### config.mk
export PLATFORM = asap7
export DESIGN_NAME = decoder
export DESIGN_NICKNAME = d
export VERILOG_FILES = /design/src/rtl/decoder.sv
export SDC_FILE = /design/constraint.sdc
export NUM_CORES = 1
export LEC_CHECK = 0
export BUFFER_PORTS_ARGS = -buffer_cell BUFx3_ASAP7_75t_R
export CAP_MARGIN = 15
export CORE_UTILIZATION = 35
export CORNER = BC
export CTS_CLUSTER_DIAMETER = 5
export DETAILED_ROUTE_END_ITERATION = 12
export PLACE_DENSITY = 0.63
export SYNTH_ARGS = -nofsm -noshare
export SYNTH_HDL_FRONTEND = slang
export SYNTH_SLANG_ARGS = --single-unit
### constraint.sdc
# times in ps, capacitances in fF
create_clock -name clk -period 150 [get_ports clk]
set_input_delay 22.5 -clock clk [delete_from_list [all_inputs] [get_ports clk]]
set_output_delay 22.5 -clock clk [all_outputs]
set_load 2 [all_outputs]
### src/rtl/decoder.sv
// N-to-2^N one-hot decoder with a registered shadow copy and sticky per-line coverage.
// Latency: out is combinational; out_q, enable_q and seen lag their inputs by one clk edge.
// Backpressure: none; the block accepts a new select every cycle and never stalls.
module decoder #(
    parameter int N = 3
) (
    input  logic              clk,
    input  logic              reset,
    input  logic              enable,
    input  logic [N-1:0]      in,
    output logic [(1<<N)-1:0] out,
    output logic [(1<<N)-1:0] out_q,
    output logic              enable_q,
    output logic [(1<<N)-1:0] seen,
    output logic              seen_all
);

    localparam int W = 1 << N;

    // Same-cycle select lines; reset deliberately has no influence here.
    always_comb begin
        out = '0;
        if (enable) begin
            out[in] = 1'b1;
        end
    end

    // A reset edge drops the out value present at that edge, so it never reaches seen.
    always_ff @(posedge clk) begin
        if (reset) begin
            out_q    <= '0;
            enable_q <= 1'b0;
            seen     <= '0;
        end else begin
            out_q    <= out;
            enable_q <= enable;
            seen     <= seen | out;
        end
    end

    assign seen_all = &seen;

endmodule

==> flow_metrics.py, run 1 <==
metrics = {
    "outcome": {
        "run_status": "complete, but fails checks",
        "violations": "negative setup slack",
    },
    "global_routing": {
        "gr-usage-all-layers_pct": 4.02,
        "grt_start_max_net_pins": 12,
        "grt_pass1_wl_um": 295,
        "grt_overflow": 0,
        "grt_pass1_vias": 696,
    },
    "timing": {
        "slew_headroom_pct": 83.8,
        "hold_violations": 0,
        "finalWorstSetupSlack_ps": -18.6,
        "holdWs_ps": 4.22,
        "period_share_pct": 112,
        "finalCriticalPeriod_ps": 169,
        "max_freq_ghz": 5.93,
        "setup_viol": 1,
        "drv_slew": 0,
        "tightest_slew_ps": 51.9,
        "rsz0062_at_grt": "yes",
        "finalClockSkew_ps": 0,
    },
    "logic_synthesis": {
        "ys_async_sr_fraction_pct": 0,
        "synth-warning-count": 1,
        "yosysTopAreaCell": "DFFHQNx1",
        "synth_nets": 89,
        "synth_most_common_cell": "INVx1",
        "synthDominantCellAreaShare_pct": 45.4,
        "ys_seq_area_share_pct": 45.4,
        "synth_common_cells": "23 x INVx1, 17 x DFFHQNx1, 7 x NOR2x1, 4 x AND4x2",
        "netlist_area_um2": 10.9,
        "synthFlopType": "DFFHQNx1",
        "syn_area_per_cell_um2": 0.132,
        "synthDistinctLibCells": 25,
        "synth_area_leaders": "DFFHQNx1 45%, INVx1 9.2%, NOR2x1 5.6%",
        "syn_inst": 83,
        "ys_ff_latch": 17,
    },
    "cts": {
        "clk_pin_slew_ps": 22,
        "cts_sinks": 17,
        "cts_tree": "done",
        "root_buffer": "BUFx2",
        "numCtsBuffers": 3,
        "clk_path_buf_depth": 2,
        "hold_buffers": 0,
        "h-tree-depth": 1,
        "clk_latency_ps": 32,
    },
    "place": {
        "place_ws_ps": 13.1,
        "hpwl_um": 154,
        "port_buffers": 31,
        "globalplace.congestion": 0.476,
    },
    "routing": {
        "via_per_inst": 4.77,
        "drc": 0,
        "dr.pass1.iters": 2,
        "wirelength_m2_um": 74,
        "drtIter0Drc": 9,
        "num_vias": 739,
        "antenna_left": 0,
        "maxUsedRoutingLayer": "M5",
        "drt_wl_total_um": 183,
        "route.m3.wl_um": 76,
        "wl_per_cell_um": 1.18,
        "dr_wl_m4_um": 17,
    },
    "flow_run": {
        "cap_violations": 0,
    },
    "power": {
        "p_leak_nw": 9.37,
        "power.density_nw_per_um2": 24300,
        "ir_drop_uv": 12500,
    },
    "finish": {
        "nets": 122,
        "antennaDiodeCount": 0,
        "final_util_pct": 49.2,
        "syn_to_final_growth_pct": 34.1,
        "fillers": 164,
        "drive_above_1_share_pct": 46.1,
    },
    "die": {
        "core_um2": 29.7,
        "die_x_um": 7.59,
        "start_util_pct": 36.7,
        "chipHeight_um": 7.59,
        "io_pins": 32,
        "rows": 20,
        "die_area_um2": 57.5,
    },
    "critical_path": {
        "crit_path_end_kind": "primary output",
        "cp.arrival_ps": 146,
        "cp-start-kind": "flop",
        "cp_max_fo": 2,
        "reg2reg_setup_slack_ps": 63,
        "critPathKind": "reg2out",
        "cp.required_ps": 128,
    },
    "worst_hold_path": {
        "min_path_type": "in2reg",
    },
}
[cells in the final DEF (no fill, tap or decap)]
cell      instances
NOR2x2            1
BUFx2             3
AND4x1            1
INVx5             1
NAND2x1           2
DFFHQNx1         17
NAND2x2           1
OR4x1             2
BUFx12            1
AND2x2            1
INVx2             1
AND4x2            4
OR5x1             1
INVx1            23
INVx3             1
NOR2x1            7
AO21x2            3
OR2x6             1
AND5x2            1
AO32x1            1
OR3x1             3
AND3x1            1
OAI22x1           3
BUFx3            34
OAI21x1           1
[final cells by class]
type                            count  area, µm²  area share, %
Clock buffer                        4      0.452           3.09
Tap cell                           40       1.17           7.97
Timing Repair Buffer               34       2.97           20.3
Multi-Input combinational cell     34       3.85           26.3
Sequential cell                    17       4.96           33.9
Inverter                           26       1.24           8.47
[cell families after synthesis]
| family | count (synthesis) | share of synthesized area (%) |
|---|---|---|
| flops | 17 | 45.4 |
| simple gates | 26 | 26.3 |
| compound gates | 8 | 8.95 |
| buf+inv | 32 | 19.4 |
[per-stage QoR]
step	setup TNS [ps]	cells	power (W)	instance area (µm²)
global route	-22.9	155	0.000364	14.6
finish	-18.6	155	0.000355	14.6
detailed placement	0	150	0.000236	14.1
CTS	-19.2	154	0.000356	14.6
floorplan	0	83	0.000225	10.9
global placement	0	150	0.000236	14.1
[critical path, stage by stage (launching register included)]
cell and delay [ps]:
DFFHQNx1 41, OR4x1 27, OR5x1 26, INVx1 7
BUFx3 13
[worst paths after layout]
| check | start | endpoint | depth (start not counted) |
|---|---|---|---|
| min reg2reg | seen[1] | seen[1] | 1 |
| min | reset | seen[0] | 2 |
| max reg2reg | seen[6] | seen[6] | 3 |
| max | seen[4] | seen_all | 4 |
[repair_timing]
action,CTS,global route
gates resized for setup,0,0
hold endpoints to repair,0,0
setup endpoints to repair,1,1
setup buffers,0,1
pin swaps,2,0
[flip-flops by register name (all words and copies together) (netlist names)]
name,flops
enable_q,1
out_q,8
seen,8
[routing by layer]
metal,GRT usage [%],up-vias
M1,-,317
M2,8.66,365
M3,6.68,39
M4,1.71,18
M5,3.06,0
M6,0,0
M7,0,-
[power by group]
part	total (W)	switching (W)	internal, W
clock	0.000126	0.0000538	0.0000719
sequential	0.000178	0.00000258	0.000176
combinational	0.0000508	0.0000283	0.0000225
total	0.000355	0.0000847	0.000270
(Power assumes the default switching activity.)
==> run 2, diff against run 1 <==
- SETUP_SLACK_MARGIN: unset -> 10.0
==> flow_metrics.py, run 2 (synthesis gave the netlist of run 1 again) <==
metrics = {
    "finish": {
        "antennaDiodeCount": 0,
        "reg_top3": "out_q (8), seen (8), enable_q (1)",
        "final_util_pct": 49.5,
        "nets": 122,
        "final_common_cell": "BUFx3",
        "drive_above_1_share_pct": 47.0,
        "syn_to_final_growth_pct": 34.7,
        "final_cell_mix": "33 x BUFx3, 22 x INVx1, 17 x DFFHQNx1",
    },
    "cts": {
        "hold_buffers": 0,
        "h-tree-depth": 1,
        "root_buffer": "BUFx2",
        "cts_sinks": 17,
        "clk_latency_ps": 32,
        "cts_tree": "done",
        "clk_path_buf_depth": 2,
        "clk_pin_slew_ps": 22,
        "numCtsBuffers": 3,
    },
    "routing": {
        "drc": 0,
        "antenna_left": 0,
        "wl_per_cell_um": 1.18,
        "dr.pass1.iters": 2,
        "drt_wl_total_um": 183,
        "drtIter0Drc": 9,
        "num_vias": 739,
        "via_per_inst": 4.77,
    },
    "critical_path": {
        "cp.arrival_ps": 146,
        "cp.required_ps": 128,
        "r2r-start": "seen[6]",
        "r2r-end": "seen[6]",
        "critPathBufInv": 2,
        "path_depth": 4,
        "crit_family": "simple AND/OR/NAND/NOR gates",
        "reg2reg_depth": 3,
        "cp_cell_sequence": "OR4x1 -> OR5x1 -> INVx1 -> BUFx3",
        "cp_max_fo": 2,
        "critPathKind": "reg2out",
        "cp-start-kind": "flop",
        "crit_path_end_kind": "primary output",
        "reg2reg_setup_slack_ps": 64,
        "crit_slowest_cell": "DFFHQNx1",
        "crit_end": "seen_all",
        "critical-path-max-stage-delay_ps": 41,
        "critPathLaunch": "seen[4]",
    },
    "timing": {
        "finalClockSkew_ps": 0,
        "max_freq_ghz": 5.93,
        "hold_violations": 0,
        "finalWorstSetupSlack_ps": -18.6,
        "slew_headroom_pct": 83.8,
        "drv_slew": 0,
        "rsz0062_at_grt": "yes",
        "period_share_pct": 112,
        "tightest_slew_ps": 51.9,
        "setup_viol": 1,
        "finalCriticalPeriod_ps": 169,
        "fin_tns_setup_ps": -18.6,
    },
    "power": {
        "ir_drop_uv": 12500,
        "p_leak_nw": 9.52,
        "power.density_nw_per_um2": 24200,
    },
    "outcome": {
        "violations": "negative setup slack",
        "run_status": "complete, but fails checks",
    },
    "worst_hold_path": {
        "min_path_type": "in2reg",
    },
    "place": {
        "hpwl_um": 154,
        "globalplace.congestion": 0.476,
        "port_buffers": 31,
    },
    "global_routing": {
        "grt_start_max_net_pins": 12,
        "grt_pass1_vias": 696,
        "grt_pass1_wl_um": 295,
        "gr-usage-all-layers_pct": 4.02,
        "grt_overflow": 0,
    },
    "flow_run": {
        "cap_violations": 0,
    },
    "die": {
        "start_util_pct": 36.7,
        "die_area_um2": 57.5,
        "chipHeight_um": 7.59,
        "die_x_um": 7.59,
        "core_um2": 29.7,
        "io_pins": 32,
        "rows": 20,
    },
}
## run 2: changes by cell type in the layout (fill, tap and decap cells not counted)
cell | previous run | this run
INVx1 | 23 | 22
BUFx3 | 34 | 33
INVx2 | 1 | 2
BUFx6f | 0 | 1
## run 2: worst min path at each step
| stage | startpoint | end | cells after the start |
|---|---|---|---|
| after floorplan | reset | seen[0] | 2 |
| after global placement | seen[1] | seen[1] | 1 |
| after detailed placement | seen[1] | seen[1] | 1 |
| after CTS | reset | seen[6] | 2 |
| after global routing | reset | seen[6] | 2 |
| final | reset | seen[0] | 2 |
## run 2: layout make-up
class,instances,area [µm²]
tap,40,1.17
timing repair buffer,34,3.03
clock buffer,4,0.452
fill,163,15.0
inverter,26,1.25
multi-input combinational,34,3.85
sequential,17,4.96
## run 2: where the power goes
part	internal, W	switching [W]	leakage (nW)	total [W]
clock network	0.0000719	0.0000538	0.359	0.000126
logic	0.0000229	0.0000285	6.38	0.0000514
registers	0.000176	0.00000258	2.79	0.000178
## run 2: stage by stage
step | hold slack (ps) | area (µm²) | instances | setup slack (ps) | power (W)
finish | 4.22 | 14.7 | 155 | -18.6 | 0.000356
global route | 3.65 | 14.7 | 155 | -22.9 | 0.000365
CTS | 3.46 | 14.6 | 154 | -19.2 | 0.000356
detailed placement | 37.9 | 14.1 | 150 | 13.1 | 0.000236
global placement | 37.6 | 14.1 | 150 | 14.1 | 0.000236
floorplan | 30.8 | 10.9 | 83 | 18.8 | 0.000225
## run 2: layer usage
layer / routed length [µm] / global-route usage [%]
M2: 74 / 8.66
M3: 76 / 6.68
M4: 17 / 1.71
M5: 14 / 3.06
M6: 0 / 0
M7: 0 / 0
## run 2: worst reg2reg max path, delay by kind of cell, from the launching register on
kind | cells | stage delay [ps]
DFF | 1 | 40
buffers and inverters | 2 | 28
AOI/OAI and AO/OA | 1 | 8
## run 2: repair_timing
action	in CTS	in global routing
resized for setup	0	3
setup buffers	0	1
endpoints found under the setup margin	1	1
pin swaps	2	0
==> run 3, diff against run 2 <==
- ABC_AREA: unset -> 1
- HOLD_SLACK_MARGIN: unset -> 15.0
- PLACE_DENSITY: 0.63 -> 0.64
==> flow_metrics.py, run 3 <==
metrics = {
    "global_routing": {
        "grt_overflow": 0,
        "grt_start_max_net_pins": 18,
        "grt_pass1_vias": 705,
        "gr-usage-all-layers_pct": 4.04,
        "grt_pass1_wl_um": 270,
    },
    "cts": {
        "cts_tree": "done",
        "root_buffer": "BUFx2",
        "clk_pin_slew_ps": 21,
        "cts_sinks": 17,
        "numCtsBuffers": 3,
        "clk_latency_ps": 32,
        "h-tree-depth": 1,
        "clk_path_buf_depth": 2,
    },
    "logic_synthesis": {
        "synth-warning-count": 1,
        "synthDistinctLibCells": 10,
        "ys_ff_latch": 17,
        "synth_common_cells": "27 x INVx1, 17 x DFFHQNx1, 15 x NOR2x1, 8 x AOI21x1, 8 x NAND2x1",
        "synth_nets": 89,
        "synthFlopType": "DFFHQNx1",
        "synthDominantCellAreaShare_pct": 49.2,
        "syn_inst": 83,
        "netlist_area_um2": 10.1,
        "ys_async_sr_fraction_pct": 0,
        "synth_area_leaders": "DFFHQNx1 49%, NOR2x1 13%, INVx1 12%",
        "yosysTopAreaCell": "DFFHQNx1",
        "syn_area_per_cell_um2": 0.121,
        "synth_most_common_cell": "INVx1",
        "ys_seq_area_share_pct": 49.2,
    },
    "place": {
        "globalplace.congestion": 0.508,
        "dp.cells": 150,
        "port_buffers": 31,
        "place_area_um2": 13.6,
        "hpwl_um": 136,
    },
    "routing": {
        "via_per_inst": 4.22,
        "antenna_left": 0,
        "drtIter0Drc": 16,
        "dr.pass1.iters": 2,
        "drt_wl_total_um": 169,
        "num_vias": 705,
        "drc": 0,
        "wl_per_cell_um": 1.01,
    },
    "timing": {
        "finalCriticalPeriod_ps": 147,
        "setup_viol": 0,
        "hold_violations": 0,
        "max_freq_ghz": 6.79,
        "slew_headroom_pct": 83.8,
        "tightest_slew_ps": 51.8,
        "fin_tns_setup_ps": 0,
        "period_share_pct": 98.2,
        "finalClockSkew_ps": 0,
        "drv_slew": 0,
        "rsz0062_at_grt": "yes",
    },
    "finish": {
        "syn_to_final_growth_pct": 48.9,
        "final_cell_area_um2": 15.0,
        "finalNonFillerCells": 167,
        "final_common_cell": "BUFx3",
        "drive_above_1_share_pct": 41.9,
        "nets": 136,
        "final_cell_mix": "40 x BUFx3, 25 x INVx1, 17 x DFFHQNx1",
        "reg_top3": "out_q (8), seen (8), enable_q (1)",
        "antennaDiodeCount": 0,
    },
    "critical_path": {
        "cp.required_ps": 128,
        "r2r-end": "seen[3]",
        "cp.arrival_ps": 125,
        "reg2reg_depth": 2,
        "cp-start-kind": "flop",
        "r2r-start": "seen[3]",
        "cp_max_fo": 2,
        "critPathKind": "reg2out",
        "reg2reg_setup_slack_ps": 73,
        "crit_path_end_kind": "primary output",
    },
    "power": {
        "ir_drop_uv": 8190,
        "p_leak_nw": 9.49,
        "power.density_nw_per_um2": 21100,
    },
    "die": {
        "chipHeight_um": 7.37,
        "start_util_pct": 37.1,
        "die_x_um": 7.37,
        "die_area_um2": 54.2,
        "io_pins": 32,
        "core_um2": 27.1,
        "rows": 19,
    },
    "outcome": {
        "run_status": "finished, final reports clean",
    },
    "worst_hold_path": {
        "hold_end": "seen[3]",
        "min_path_type": "in2reg",
        "holdPathStages": 4,
        "min_from": "in[2]",
    },
    "flow_run": {
        "cap_violations": 0,
    },
}
==> run 3: changes by cell type after synthesis, sizes merged, moves of 3 or more <==
cell	previous run	this run
AOI21	0	8
NOR2	8	16
AND4	5	0
NAND2	3	8
BUF	6	2
AO21	3	0
OAI22	3	0
OR3	3	0
==> run 3: final cells by class <==
class	count	area, µm²
Sequential cell	17	4.96
Tap cell	38	1.11
Clock buffer	4	0.292
Inverter	28	1.27
Timing Repair Buffer	44	3.79
Fill cell	166	12.1
Multi-Input combinational cell	36	3.59
==> run 3: worst max-delay path by stage <==
stage / cells past startpoint / start / slack (ps) / endpoint
after CTS: 4 / seen[0] / 1 / seen_all
final: 4 / seen[3] / 3 / seen_all
after global placement: 6 / enable / 31 / out[4]
after global routing: 4 / seen[1] / -2 / seen_all
after detailed placement: 6 / enable / 31 / out[2]
after floorplan: 3 / seen[0] / 44 / seen_all
==> run 3: power by group <==
| part | internal (W) | leakage (nW) | switching, W |
|---|---|---|---|
| clock | 0.0000357 | 0.174 | 0.0000525 |
| combinational | 0.0000232 | 6.53 | 0.0000263 |
| sequential | 0.000176 | 2.79 | 0.00000251 |
| total | 0.000235 | 9.49 | 0.0000813 |
==> run 3: logic make-up (layout without fill, tap and decap cells) <==
logic type | after synthesis | after routing | synth area share, %
AO/OA/AOI/OAI | 8 | 8 | 9.26
buffers and inverters | 30 | 76 | 15.2
flip-flops | 17 | 17 | 49.2
AND/OR/NAND/NOR | 28 | 28 | 26.3
==> run 3: repair_timing <==
item	4_1_cts	5_1_grt
setup buffers	9	0
endpoints found under the hold margin	17	0
endpoints found under the setup margin	1	1
gates resized for setup	0	2
hold buffers	4	0
cloned	0	0
==> run 3: layer usage <==
layer	routed length, µm	GRT usage [%]	vias to the layer above
M4	27	3.62	14
M7	0	0	-
M5	10	2.22	0
M2	63	7.41	335
M6	0	0	0
M1	-	-	320
M3	67	6.93	36
==> run 3: critical path, stage by stage (launching register included) <==
cell and delay (ps):
DFFHQNx1 44, INVx2 9, NAND3x1 15, NOR2x1 9, BUFx3 15
==> run 3: stage by stage <==
stage                     util [%]  setup WS [ps]  hold slack (ps)  power [W]
final                         55.3           2.65             17.8   0.000316
after CTS                     55.2           1.29             17.8   0.000317
after floorplan                  -           43.9             23.1   0.000212
after global routing          55.3          -2.48             19.0   0.000323
after detailed placement      50.1           31.0             36.6   0.000228
after global placement        50.1           31.4             36.1   0.000227
